`config.mk`:
```
export PLATFORM = asap7
export DESIGN_NAME = instruction_fetch_flat
export DESIGN_NICKNAME = d
export VERILOG_FILES = /design/src/rtl/instruction_fetch_if.sv /design/src/rtl/instruction_fetch.sv /design/src/flat_wrapper.sv
export SDC_FILE = /design/constraint.sdc
export NUM_CORES = 1
export LEC_CHECK = 0
export ABC_AREA = 1
export ABC_CLOCK_PERIOD_IN_PS = 160
export BUFFER_PORTS_ARGS = -buffer_cell BUFx2_ASAP7_75t_R
export CAP_MARGIN = 25
export CORE_UTILIZATION = 45
export CORNER = BC
export CTS_CLUSTER_SIZE = 8
export DETAILED_ROUTE_END_ITERATION = 6
export PLACE_DENSITY_LB_ADDON = 0.2
export RECOVER_POWER = 25
export SLEW_MARGIN = 10
export SYNTH_ARGS = -nofsm -noshare
export SYNTH_HDL_FRONTEND = slang
export SYNTH_SLANG_ARGS = --single-unit
```
`constraint.sdc`:
```
# times in ps, capacitances in fF
create_clock -name clk -period 160 [get_ports clk]
set_clock_uncertainty 10 [all_clocks]
set_input_delay 24 -clock clk [delete_from_list [all_inputs] [get_ports clk]]
set_output_delay 24 -clock clk [all_outputs]
set_load 10 [all_outputs]
```
`src/rtl/instruction_fetch_if.sv`:
```
// Fetch-stage bus bundle: program-memory port, decode hand-off and redirect/halt controls.
// The slave modport is the fetch unit; the master modport is the surrounding core/environment.
interface instruction_fetch_if #(
  parameter int prog_mem_length = 8,
  parameter int prog_mem_width  = 13
);
  logic [prog_mem_length-1:0] pm_addr;
  logic [prog_mem_width-1:0]  pm_data;
  logic [prog_mem_width-1:0]  instr;
  logic [prog_mem_length-1:0] instr_pc;
  logic                       instr_valid;
  logic                       decode_ready;
  logic                       branch_taken;
  logic [prog_mem_length-1:0] branch_target;
  logic                       halt_req;
  logic                       halted;

  modport slave (
    output pm_addr, instr, instr_pc, instr_valid, halted,
    input  pm_data, decode_ready, branch_taken, branch_target, halt_req
  );

  modport master (
    input  pm_addr, instr, instr_pc, instr_valid, halted,
    output pm_data, decode_ready, branch_taken, branch_target, halt_req
  );
endinterface

```
`src/rtl/instruction_fetch.sv`:
```
// Single-slot instruction fetch stage: sequential PC, decode back-pressure, branch redirect
// with a one-cycle bubble, and a sticky halt that only reset clears.
//
//   state   | meaning
//   IDLE    | one settling cycle after reset, no fetch
//   RUN     | fetching whenever the output slot is free
//   HALTED  | no further fetches, PC frozen, held instruction may still drain
module instruction_fetch #(
  parameter int prog_mem_length = 8,
  parameter int prog_mem_width  = 13
) (
  input  logic              clk,
  input  logic              rst,
  instruction_fetch_if.slave fetch_if
);

  typedef enum logic [1:0] {
    S_IDLE   = 2'd0,
    S_RUN    = 2'd1,
    S_HALTED = 2'd2
  } state_e;

  state_e                     state_q, state_d;
  logic [prog_mem_length-1:0] pc_q, pc_d;
  logic [prog_mem_width-1:0]  instr_q, instr_d;
  logic [prog_mem_length-1:0] instr_pc_q, instr_pc_d;
  logic                       valid_q, valid_d;
  logic                       halted_q, halted_d;

  logic transfer;
  logic slot_free;

  assign transfer  = valid_q & fetch_if.decode_ready;
  assign slot_free = ~valid_q | transfer;

  always_comb begin
    state_d    = state_q;
    pc_d       = pc_q;
    instr_d    = instr_q;
    instr_pc_d = instr_pc_q;
    valid_d    = valid_q;

    case (state_q)
      S_IDLE: begin
        state_d = S_RUN;
      end
      S_RUN: begin
        if (fetch_if.branch_taken) begin
          // Redirect wins over fetch and stall; the slot is flushed either way.
          pc_d    = fetch_if.branch_target;
          valid_d = 1'b0;
          if (fetch_if.halt_req) begin
            state_d = S_HALTED;
          end
        end else if (fetch_if.halt_req) begin
          state_d = S_HALTED;
          if (transfer) begin
            valid_d = 1'b0;
          end
        end else if (slot_free) begin
          instr_d    = fetch_if.pm_data;
          instr_pc_d = pc_q;
          valid_d    = 1'b1;
          pc_d       = pc_q + prog_mem_length'(1);
        end
      end
      S_HALTED: begin
        if (transfer) begin
          valid_d = 1'b0;
        end
      end
      default: begin
        state_d = S_IDLE;
        valid_d = 1'b0;
      end
    endcase

    halted_d = (state_d == S_HALTED);
  end

  always_ff @(posedge clk) begin
    if (rst) begin
      state_q    <= S_IDLE;
      pc_q       <= '0;
      instr_q    <= '0;
      instr_pc_q <= '0;
      valid_q    <= 1'b0;
      halted_q   <= 1'b0;
    end else begin
      state_q    <= state_d;
      pc_q       <= pc_d;
      instr_q    <= instr_d;
      instr_pc_q <= instr_pc_d;
      valid_q    <= valid_d;
      halted_q   <= halted_d;
    end
  end

  assign fetch_if.pm_addr     = pc_q;
  assign fetch_if.instr       = instr_q;
  assign fetch_if.instr_pc    = instr_pc_q;
  assign fetch_if.instr_valid = valid_q;
  assign fetch_if.halted      = halted_q;

endmodule

```
`src/flat_wrapper.sv`:
```
// flat-port wrapper written by rule: the top's interface ports become plain ports
module instruction_fetch_flat 
#(
  parameter int prog_mem_length = 8,
  parameter int prog_mem_width  = 13
)
  (clk, rst, fetch_if_pm_addr, fetch_if_instr, fetch_if_instr_pc, fetch_if_instr_valid, fetch_if_halted, fetch_if_pm_data, fetch_if_decode_ready, fetch_if_branch_taken, fetch_if_branch_target, fetch_if_halt_req);
  instruction_fetch_if #(.prog_mem_length(prog_mem_length), .prog_mem_width(prog_mem_width)) fetch_if_i ();
  input  logic clk;
  input  logic rst;
  output wire logic [$bits(fetch_if_i.pm_addr)-1:0] fetch_if_pm_addr;
  output wire logic [$bits(fetch_if_i.instr)-1:0] fetch_if_instr;
  output wire logic [$bits(fetch_if_i.instr_pc)-1:0] fetch_if_instr_pc;
  output wire logic [$bits(fetch_if_i.instr_valid)-1:0] fetch_if_instr_valid;
  output wire logic [$bits(fetch_if_i.halted)-1:0] fetch_if_halted;
  input wire logic [$bits(fetch_if_i.pm_data)-1:0] fetch_if_pm_data;
  input wire logic [$bits(fetch_if_i.decode_ready)-1:0] fetch_if_decode_ready;
  input wire logic [$bits(fetch_if_i.branch_taken)-1:0] fetch_if_branch_taken;
  input wire logic [$bits(fetch_if_i.branch_target)-1:0] fetch_if_branch_target;
  input wire logic [$bits(fetch_if_i.halt_req)-1:0] fetch_if_halt_req;
  assign fetch_if_pm_addr = fetch_if_i.pm_addr;
  assign fetch_if_instr = fetch_if_i.instr;
  assign fetch_if_instr_pc = fetch_if_i.instr_pc;
  assign fetch_if_instr_valid = fetch_if_i.instr_valid;
  assign fetch_if_halted = fetch_if_i.halted;
  assign fetch_if_i.pm_data = fetch_if_pm_data;
  assign fetch_if_i.decode_ready = fetch_if_decode_ready;
  assign fetch_if_i.branch_taken = fetch_if_branch_taken;
  assign fetch_if_i.branch_target = fetch_if_branch_target;
  assign fetch_if_i.halt_req = fetch_if_halt_req;
  instruction_fetch #(.prog_mem_length(prog_mem_length), .prog_mem_width(prog_mem_width)) u_core (.clk(clk), .rst(rst), .fetch_if(fetch_if_i));
endmodule
```
==> results of run 1 <==
## final cells by class
type | count | area, um2 | share of cell area (%)
Multi-Input combinational cell | 114 | 12.3 | 36.2
Sequential cell | 32 | 9.33 | 27.5
Timing Repair Buffer | 100 | 8.51 | 25.1
Inverter | 39 | 1.91 | 5.63
Tap cell | 52 | 1.52 | 4.47
Clock buffer | 5 | 0.365 | 1.07
## where the power goes
part	switching [mW]	internal (mW)	total, mW
clock	0.0899	0.0425	0.132
combinational	0.151	0.105	0.257
sequential	0.0147	0.328	0.343
## placed cells by master, fill, tap and decap left out
cell / Yosys / routed
NAND3x1: 1 / 1
AOI211x1: 2 / 2
DFFHQNx1: 32 / 32
BUFx6f: 3 / 8
AND3x1: 1 / 1
AO21x1: 6 / 6
INVx5: 1 / 1
NAND2x1: 40 / 36
NOR3x1: 2 / 2
INVx1: 35 / 29
INVx2: 2 / 8
OAI21x1: 8 / 8
BUFx2: 4 / 67
INVx3: 1 / 1
NAND2x2: 1 / 5
OA21x2: 2 / 2
AND2x2: 2 / 2
NOR2x1: 12 / 9
BUFx4f: 1 / 1
AOI21x1: 10 / 10
BUFx3: 1 / 28
BUFx12f: 0 / 1
NOR2x2: 4 / 7
OA211x2: 23 / 23
## metrics by stage
stage	worst slack [ps]	power, mW
2_1_floorplan	-19.0	0.522
3_3_place_gp	-9.01	0.575
3_5_place_dp	-10.7	0.575
4_1_cts	-4.14	0.725
5_1_grt	-8.33	0.753
6_report	-4.21	0.732
## metal layers
layer	global-route usage (%)	routed length, um	up-vias
M4	3.23	45	34
M6	0	0	0
M7	0	0	-
M5	3.18	27	0
M1	-	-	806
M2	15.3	186	950
M3	13.5	222	99
## flip-flops by register name, indices dropped and copies added, names as in the netlist
name and cells:
u_core.fetch_if.instr_valid 1, u_core.fetch_if.instr 13, u_core.fetch_if.instr_pc 8, u_core.fetch_if.pm_addr 8, u_core.state_q 2
## critical path, stage by stage, from the launching register on
cell and delay [ps]:
DFFHQNx1 46, NOR2x2 13, NOR2x2 10, INVx2 6
AOI21x1 18, BUFx3 25, BUFx3 15, AOI211x1 10
## timing repair
item / CTS / global route
gates cloned: 2 / 0
gates resized for setup: 20 / 13
pin swaps: 10 / 10
hold buffers: 14 / 0
hold endpoints to repair: 14 / 0
setup buffers: 7 / 4
endpoints found under the setup margin: 31 / 37
## worst paths after layout
path,start,endpoint,depth (start not counted)
worst max-delay path,u_core.fetch_if.instr_valid,u_core.fetch_if.pm_addr[3],7
worst min-delay path,rst,u_core.fetch_if.pm_addr[2],3
worst max register to register,u_core.fetch_if.instr_valid,u_core.fetch_if.pm_addr[3],7
worst min register to register,u_core.state_q[0],u_core.state_q[1],1
## logic make-up (layout without fill, tap and decap cells)
kind of cell,Yosys count,count (layout)
buffers and inverters,48,144
DFF,32,32
and+or+nand+nor,63,63
AOI/OAI and AO/OA,51,51
==> implementation parameters, run 1 <==
Parameter                              Value

Drt
  First-iteration detailed-routing DRC count ... 36
  Wire length after detailed routing ... between 400 and 500 um
  Via total after detailed routing ... 1,889
  Router iterations before antenna repair ... 2
  Average vias per placed instance ... 5.52
  DRC violations left ... 0
  Post-route ant nets ... 0
  WL/cell ... 1.41 um

Layout
  Fraction of final layout cells with drive strength greater than 1 ... 53.1%
  Total Nets Final ... 318
  Final cell utilization of the core ... 66.8%
  Synth-to-Final Area Change ... 41.5%
  Number of standard cells in the layout, taps in and fillers out ... 342
  Final-layout fill cell count ... 300
  Post-route cell area ... 33.9 um2
  N_diodes ... 0

Floorplanning
  Area of the die ... between 80 and 90 um2
  I/O pins ... between 50 and 60
  Effective utilization at floorplan ... between 40 and 50%
  Rows ... 26
  Area of the core region ... 50.8 um2
  Vertical die dimension ... 9.30 um
  Die Span X ... 9.30 um

Yosys
  Largest area contributor in the synthesized netlist ... DFFHQNx1
  XOR/XNOR share of the synthesized area ... 0%
  Share of synthesized cell area in and, or, nand and nor gates ... 25.1%
  Yosys top cell area share ... 38.9%
  Yosys warnings ... 1
  Post-synthesis sequential area ratio ... 38.9%
  Compound-cell area share of the yosys netlist ... 24.5%
  Syn Nets ... 220
  Flip-flop and latch count after synthesis ... 32
  Combinational family with the most area after synthesis ... simple AND/OR/NAND/NOR gates
  Synth Instances ... about 190
  Area of the mapped netlist ... 24.0 um2
  Post-synthesis cell type count ... 23
  Leading cell types by total area after synthesis ... DFFHQNx1 39%, NAND2x1 15%, OA211x2 11%, INVx1 6.4%, AOI21x1 4.9%
  Most frequent cells after synthesis ... 40 x NAND2x1, 35 x INVx1, 32 x DFFHQNx1, 23 x OA211x2, 12 x NOR2x1
  Adder-cell share of the synthesized area ... 0%
  Synth Area per Inst ... 0.124 um2
  Most common cell in the synthesized netlist ... NAND2x1
  FFs w/ async S/R, synth ... 0%
  Ys flop type ... DFFHQNx1

Placed design
  Post-Place Cell Area ... 30.4 um2
  Number of input and output port buffers inserted ... 56
  HPWL reported at the end of detailed placement ... between 300 and 400 um
  Gpl congestion ... 0.502
  Cell total after placement ... between 300 and 400

Critical path
  Critical Path Source Type ... register
  Critical path class ... register to register
  Crit end category ... register
  Maximum fanout along the worst path ... 6
  Slack of the worst reg-to-reg path ... -4 ps
  Required time of the critical path ... roughly 180 ps
  Data arrival time at the worst-slack endpoint ... 180 ps

Clocking
  Clock network latency to the later pin of the worst-skew pair ... about 36 ps
  H-tree level count ... 2
  Buffers from clock root to sink, at most ... 2
  Clock sink count ... 32
  CTS tree ... built
  Buffer type at the clock tree root ... BUFx2
  Reg clk slew, reported paths ... 20 ps
  Total clock buffers created by CTS ... 5

STA
  Highest Clock Rate ... 6090 MHz
  Final Hold Fails ... 0
  Post-route worst setup slack ... -4.21 ps
  Number of endpoints failing setup at the final stage ... 26
  WHS ... approximately 1.5 ps
  Setup TNS after final layout ... -51.1 ps
  Worst Tran Pin Value ... 52.3 ps
  Relative slew slack ... 83.7%
  Final max-slew violation count ... 0
  Setup repair after global routing missed its margin ... true
  Shortest clock period the worst path allows after layout ... between 150 and 200 ps
  Period utilisation layout ... 103%

Hold path
  Min-delay worst type ... input pin to register

Outcome
  Violations in the final reports ... setup timing
  Status ... finished with violations

Global routing
  All-layer global routing usage ... 7.20%
  Global-route wire length before repair ... 803 um
  Number of global-route vias before repair ... 1,840
  Largest net degree at the start of global routing ... 25
  Residual overflow from global routing ... 0

Power
  Power per standard cell area ... approximately 22,000 mW/mm2
  Static leakage power ... 22.2 nW
  Maximum VDD drop ... 4.27 mV

Job
  Max-cap check violation count ... 0
Power figures use the tool's default switching activity.
==> inputs of run 2 (changes only) <==
- CORE_MARGIN: not set -> 0.5
==> run 2 against run 1 <==
  * The run still ends with setup timing unresolved
  * Wire length down 1.5%
  * Combinational power up 5%
  * Power up 23%
  * Sequential power about the same
  * Die area down 20%
  * Worst hold slack better by 1.6 ps
  * Critical path type unchanged
==> implementation parameters, run 2 (synthesis results as in run 1) <==
Parameter                              Value

Critical path
  Buffers & Inverters on Critical Path ... 2 (-1)
  Critical path class ... register to register
  Maximum fanout along the worst path ... 5 (-1)
  Critical Path, Cell by Cell ... NOR2x2 -> NOR2x2 -> INVx2 -> AOI21x1 -> BUFx3 -> AO21x1 -> AOI21x1
  Required time of the critical path ... 179 ps (+3 ps)
  Data arrival time at the worst-slack endpoint ... 185 ps (+5 ps)
  Cell type group with the largest total delay on the critical path ... flip-flops
  Critical Path Source Type ... register
  Delay contributed by the slowest stage of the critical path ... 47 ps (about the same)
  Crit end category ... register
  Max stage delay cell, worst path ... DFFHQNx1

Layout
  Post-route cell area ... 35.7 um2 (+5.2%)
  Total Nets Final ... 327 (+2.8%)
  N_diodes ... 0 (unchanged)
  Final cell utilization of the core ... 70.3% (+3.5 points)
  Largest register FFs ... 13 (unchanged)
  Synth-to-Final Area Change ... 49.0%
  Fraction of final layout cells with drive strength greater than 1 ... 54.0% (+0.87 points)
  Most common cell after layout, fill and taps aside ... BUFx2
  Number of standard cells in the layout, taps in and fillers out ... 354 (+3.5%)
  Commonest non-fill, non-tap cells in the layout ... 68 x BUFx2, 38 x NAND2x1, 32 x DFFHQNx1

STA
  Number of endpoints failing setup at the final stage ... 27 (+3.8%)
  Shortest clock period the worst path allows after layout ... 166 ps (+1.45 ps)
  WHS ... 3.10 ps (+1.58 ps)
  Final max-slew violation count ... 0 (unchanged)
  Setup repair after global routing missed its margin ... true
  Final Hold Fails ... 0 (unchanged)
  Post-route worst setup slack ... -5.66 ps (-1.45 ps)
  Period utilisation layout ... 104% (+0.91 points)
  Relative slew slack ... 85.4% (+1.7 points)
  Highest Clock Rate ... 6040 MHz (-0.87%)
  Worst Tran Pin Value ... 46.9 ps (-5.39 ps)

Floorplanning
  I/O pins ... 57 (unchanged)
  Area of the die ... 68.9 um2 (-20%)
  Vertical die dimension ... 8.30 um (-11%)
  Area of the core region ... 50.8 um2 (unchanged)
  Rows ... 26 (unchanged)
  Effective utilization at floorplan ... 47.2% (unchanged)
  Die Span X ... 8.30 um (-11%)

Drt
  DRC violations left ... 0 (unchanged)
  Average vias per placed instance ... 5.49 (-0.53%)
  Wire length after detailed routing ... 475 um (-1.5%)
  First-iteration detailed-routing DRC count ... 22 (-39%)
  Post-route ant nets ... 0 (unchanged)
  Router iterations before antenna repair ... 3 (+1)
  WL/cell ... 1.34 um (-4.8%)
  Amount of wire on M4 after detailed routing ... 36 um (-20%)
  Via total after detailed routing ... 1,945 (+3.0%)
  Detail Route M3 WL ... 234 um (+5.4%)
  Detailed-routing wirelength on M2 ... 184 um (-1.1%)

Power
  Part of the total power dissipated in combinational logic ... 30.2% (-4.9 points)
  Proportion of power drawn by flip-flops and latches ... 38.1% (-8.7 points)
  Maximum VDD drop ... 7.48 mV (+75%)
  Final Total Pwr ... 0.897 mW (+23%)
  Reported net switching power ... 0.282 mW (+10%)
  Power per standard cell area ... 25,100 mW/mm2 (+16%)
  Clk network pwr share ... 31.7% (+14 points)
  Share of total power consumed by net switching ... 31.5% (-3.5 points)
  Static leakage power ... 24.1 nW (+8.9%)
  Cell internal power dissipation ... 0.614 mW (+29%)

Clocking
  CTS tree ... built
  Total clock buffers created by CTS ... 5 (unchanged)
  Buffers from clock root to sink, at most ... 2 (unchanged)
  Buffer type at the clock tree root ... BUFx2
  H-tree level count ... 2 (unchanged)
  Clock sink count ... 32 (unchanged)
  Clock network latency to the later pin of the worst-skew pair ... 38 ps (+2 ps)
  Reg clk slew, reported paths ... 24 ps (+5 ps)

Placed design
  Gpl congestion ... 0.512 (+2.0%)
  HPWL reported at the end of detailed placement ... 322 um (-9.9%)
  Number of input and output port buffers inserted ... 56 (unchanged)
  Post-Place Cell Area ... 30.5 um2 (+0.19%)
  Cell total after placement ... 311 (unchanged)

Hold path
  Min-delay worst type ... input pin to register

Global routing
  Largest net degree at the start of global routing ... 25 (unchanged)
  Number of global-route vias before repair ... 1,860 (+1.1%)
  All-layer global routing usage ... 9.04% (+1.8 points)
  Residual overflow from global routing ... 0 (unchanged)
  Global-route wire length before repair ... 780 um (-2.9%)

Outcome
  Status ... finished with violations
  Violations in the final reports ... setup timing

Job
  Max-cap check violation count ... 0 (unchanged)
-- run 2: layout make-up --
class / instances / area, um2
Timing Repair Buffer: 109 / 9.70
Inverter: 39 / 1.94
Fill cell: 284 / 15.1
Clock inverter: 1 / 0.0729
Clock buffer: 7 / 1.04
Tap cell: 52 / 1.52
Multi-Input combinational cell: 114 / 12.1
Sequential cell: 32 / 9.33
-- run 2: what timing repair did --
item,in CTS,in global routing
endpoints found under the hold margin,19,1
hold buffers,16,1
pin swaps,9,4
setup buffers,10,6
setup endpoints to repair,27,39
gates cloned,0,2
gates resized for setup,24,13
-- run 2: worst paths after layout --
kind	from	endpoint	slack (ps)	cells past startpoint
setup / recovery	u_core.fetch_if.instr_valid	u_core.fetch_if.pm_addr[2]	-6	7
hold / removal	fetch_if_branch_target[6]	u_core.fetch_if.pm_addr[6]	3	5
setup reg to reg	u_core.fetch_if.instr_valid	u_core.fetch_if.pm_addr[2]	-6	7
hold reg to reg	u_core.state_q[0]	u_core.state_q[1]	41	1
-- run 2: routing by layer --
layer  track usage (%)  part of all wire [%]  up-vias
M1                   -                     -      827
M2                19.8                    39      983
M3                17.8                    49       99
M4                3.06                   7.6       36
M5                3.45                   4.0        0
M6                   0                     0        0
M7                   0                     0        -
-- run 2: metrics by stage --
stage | TNS, ps | setup WS (ps)
finish | -57.3 | -5.66
CTS | -54.6 | -4.89
global route | -245 | -11.2
floorplan | -329 | -19.0
global placement | -77.4 | -6.70
detailed placement | -136 | -8.04
-- run 2: tightest hold or removal path, cell delays in order --
cell     delay, ps
BUFx2           11
NAND2x1          9
OAI21x1          7
NAND2x2          7
AOI21x1          6
-- run 2: power by group through the flow --
stage          Clock, mW  Combinational, mW  Sequential, mW
6_report           0.284              0.271           0.342
5_1_grt            0.296              0.280           0.343
4_1_cts            0.287              0.256           0.342
3_5_place_dp           0              0.222           0.355
3_3_place_gp           0              0.221           0.355
2_1_floorplan          0              0.166           0.355
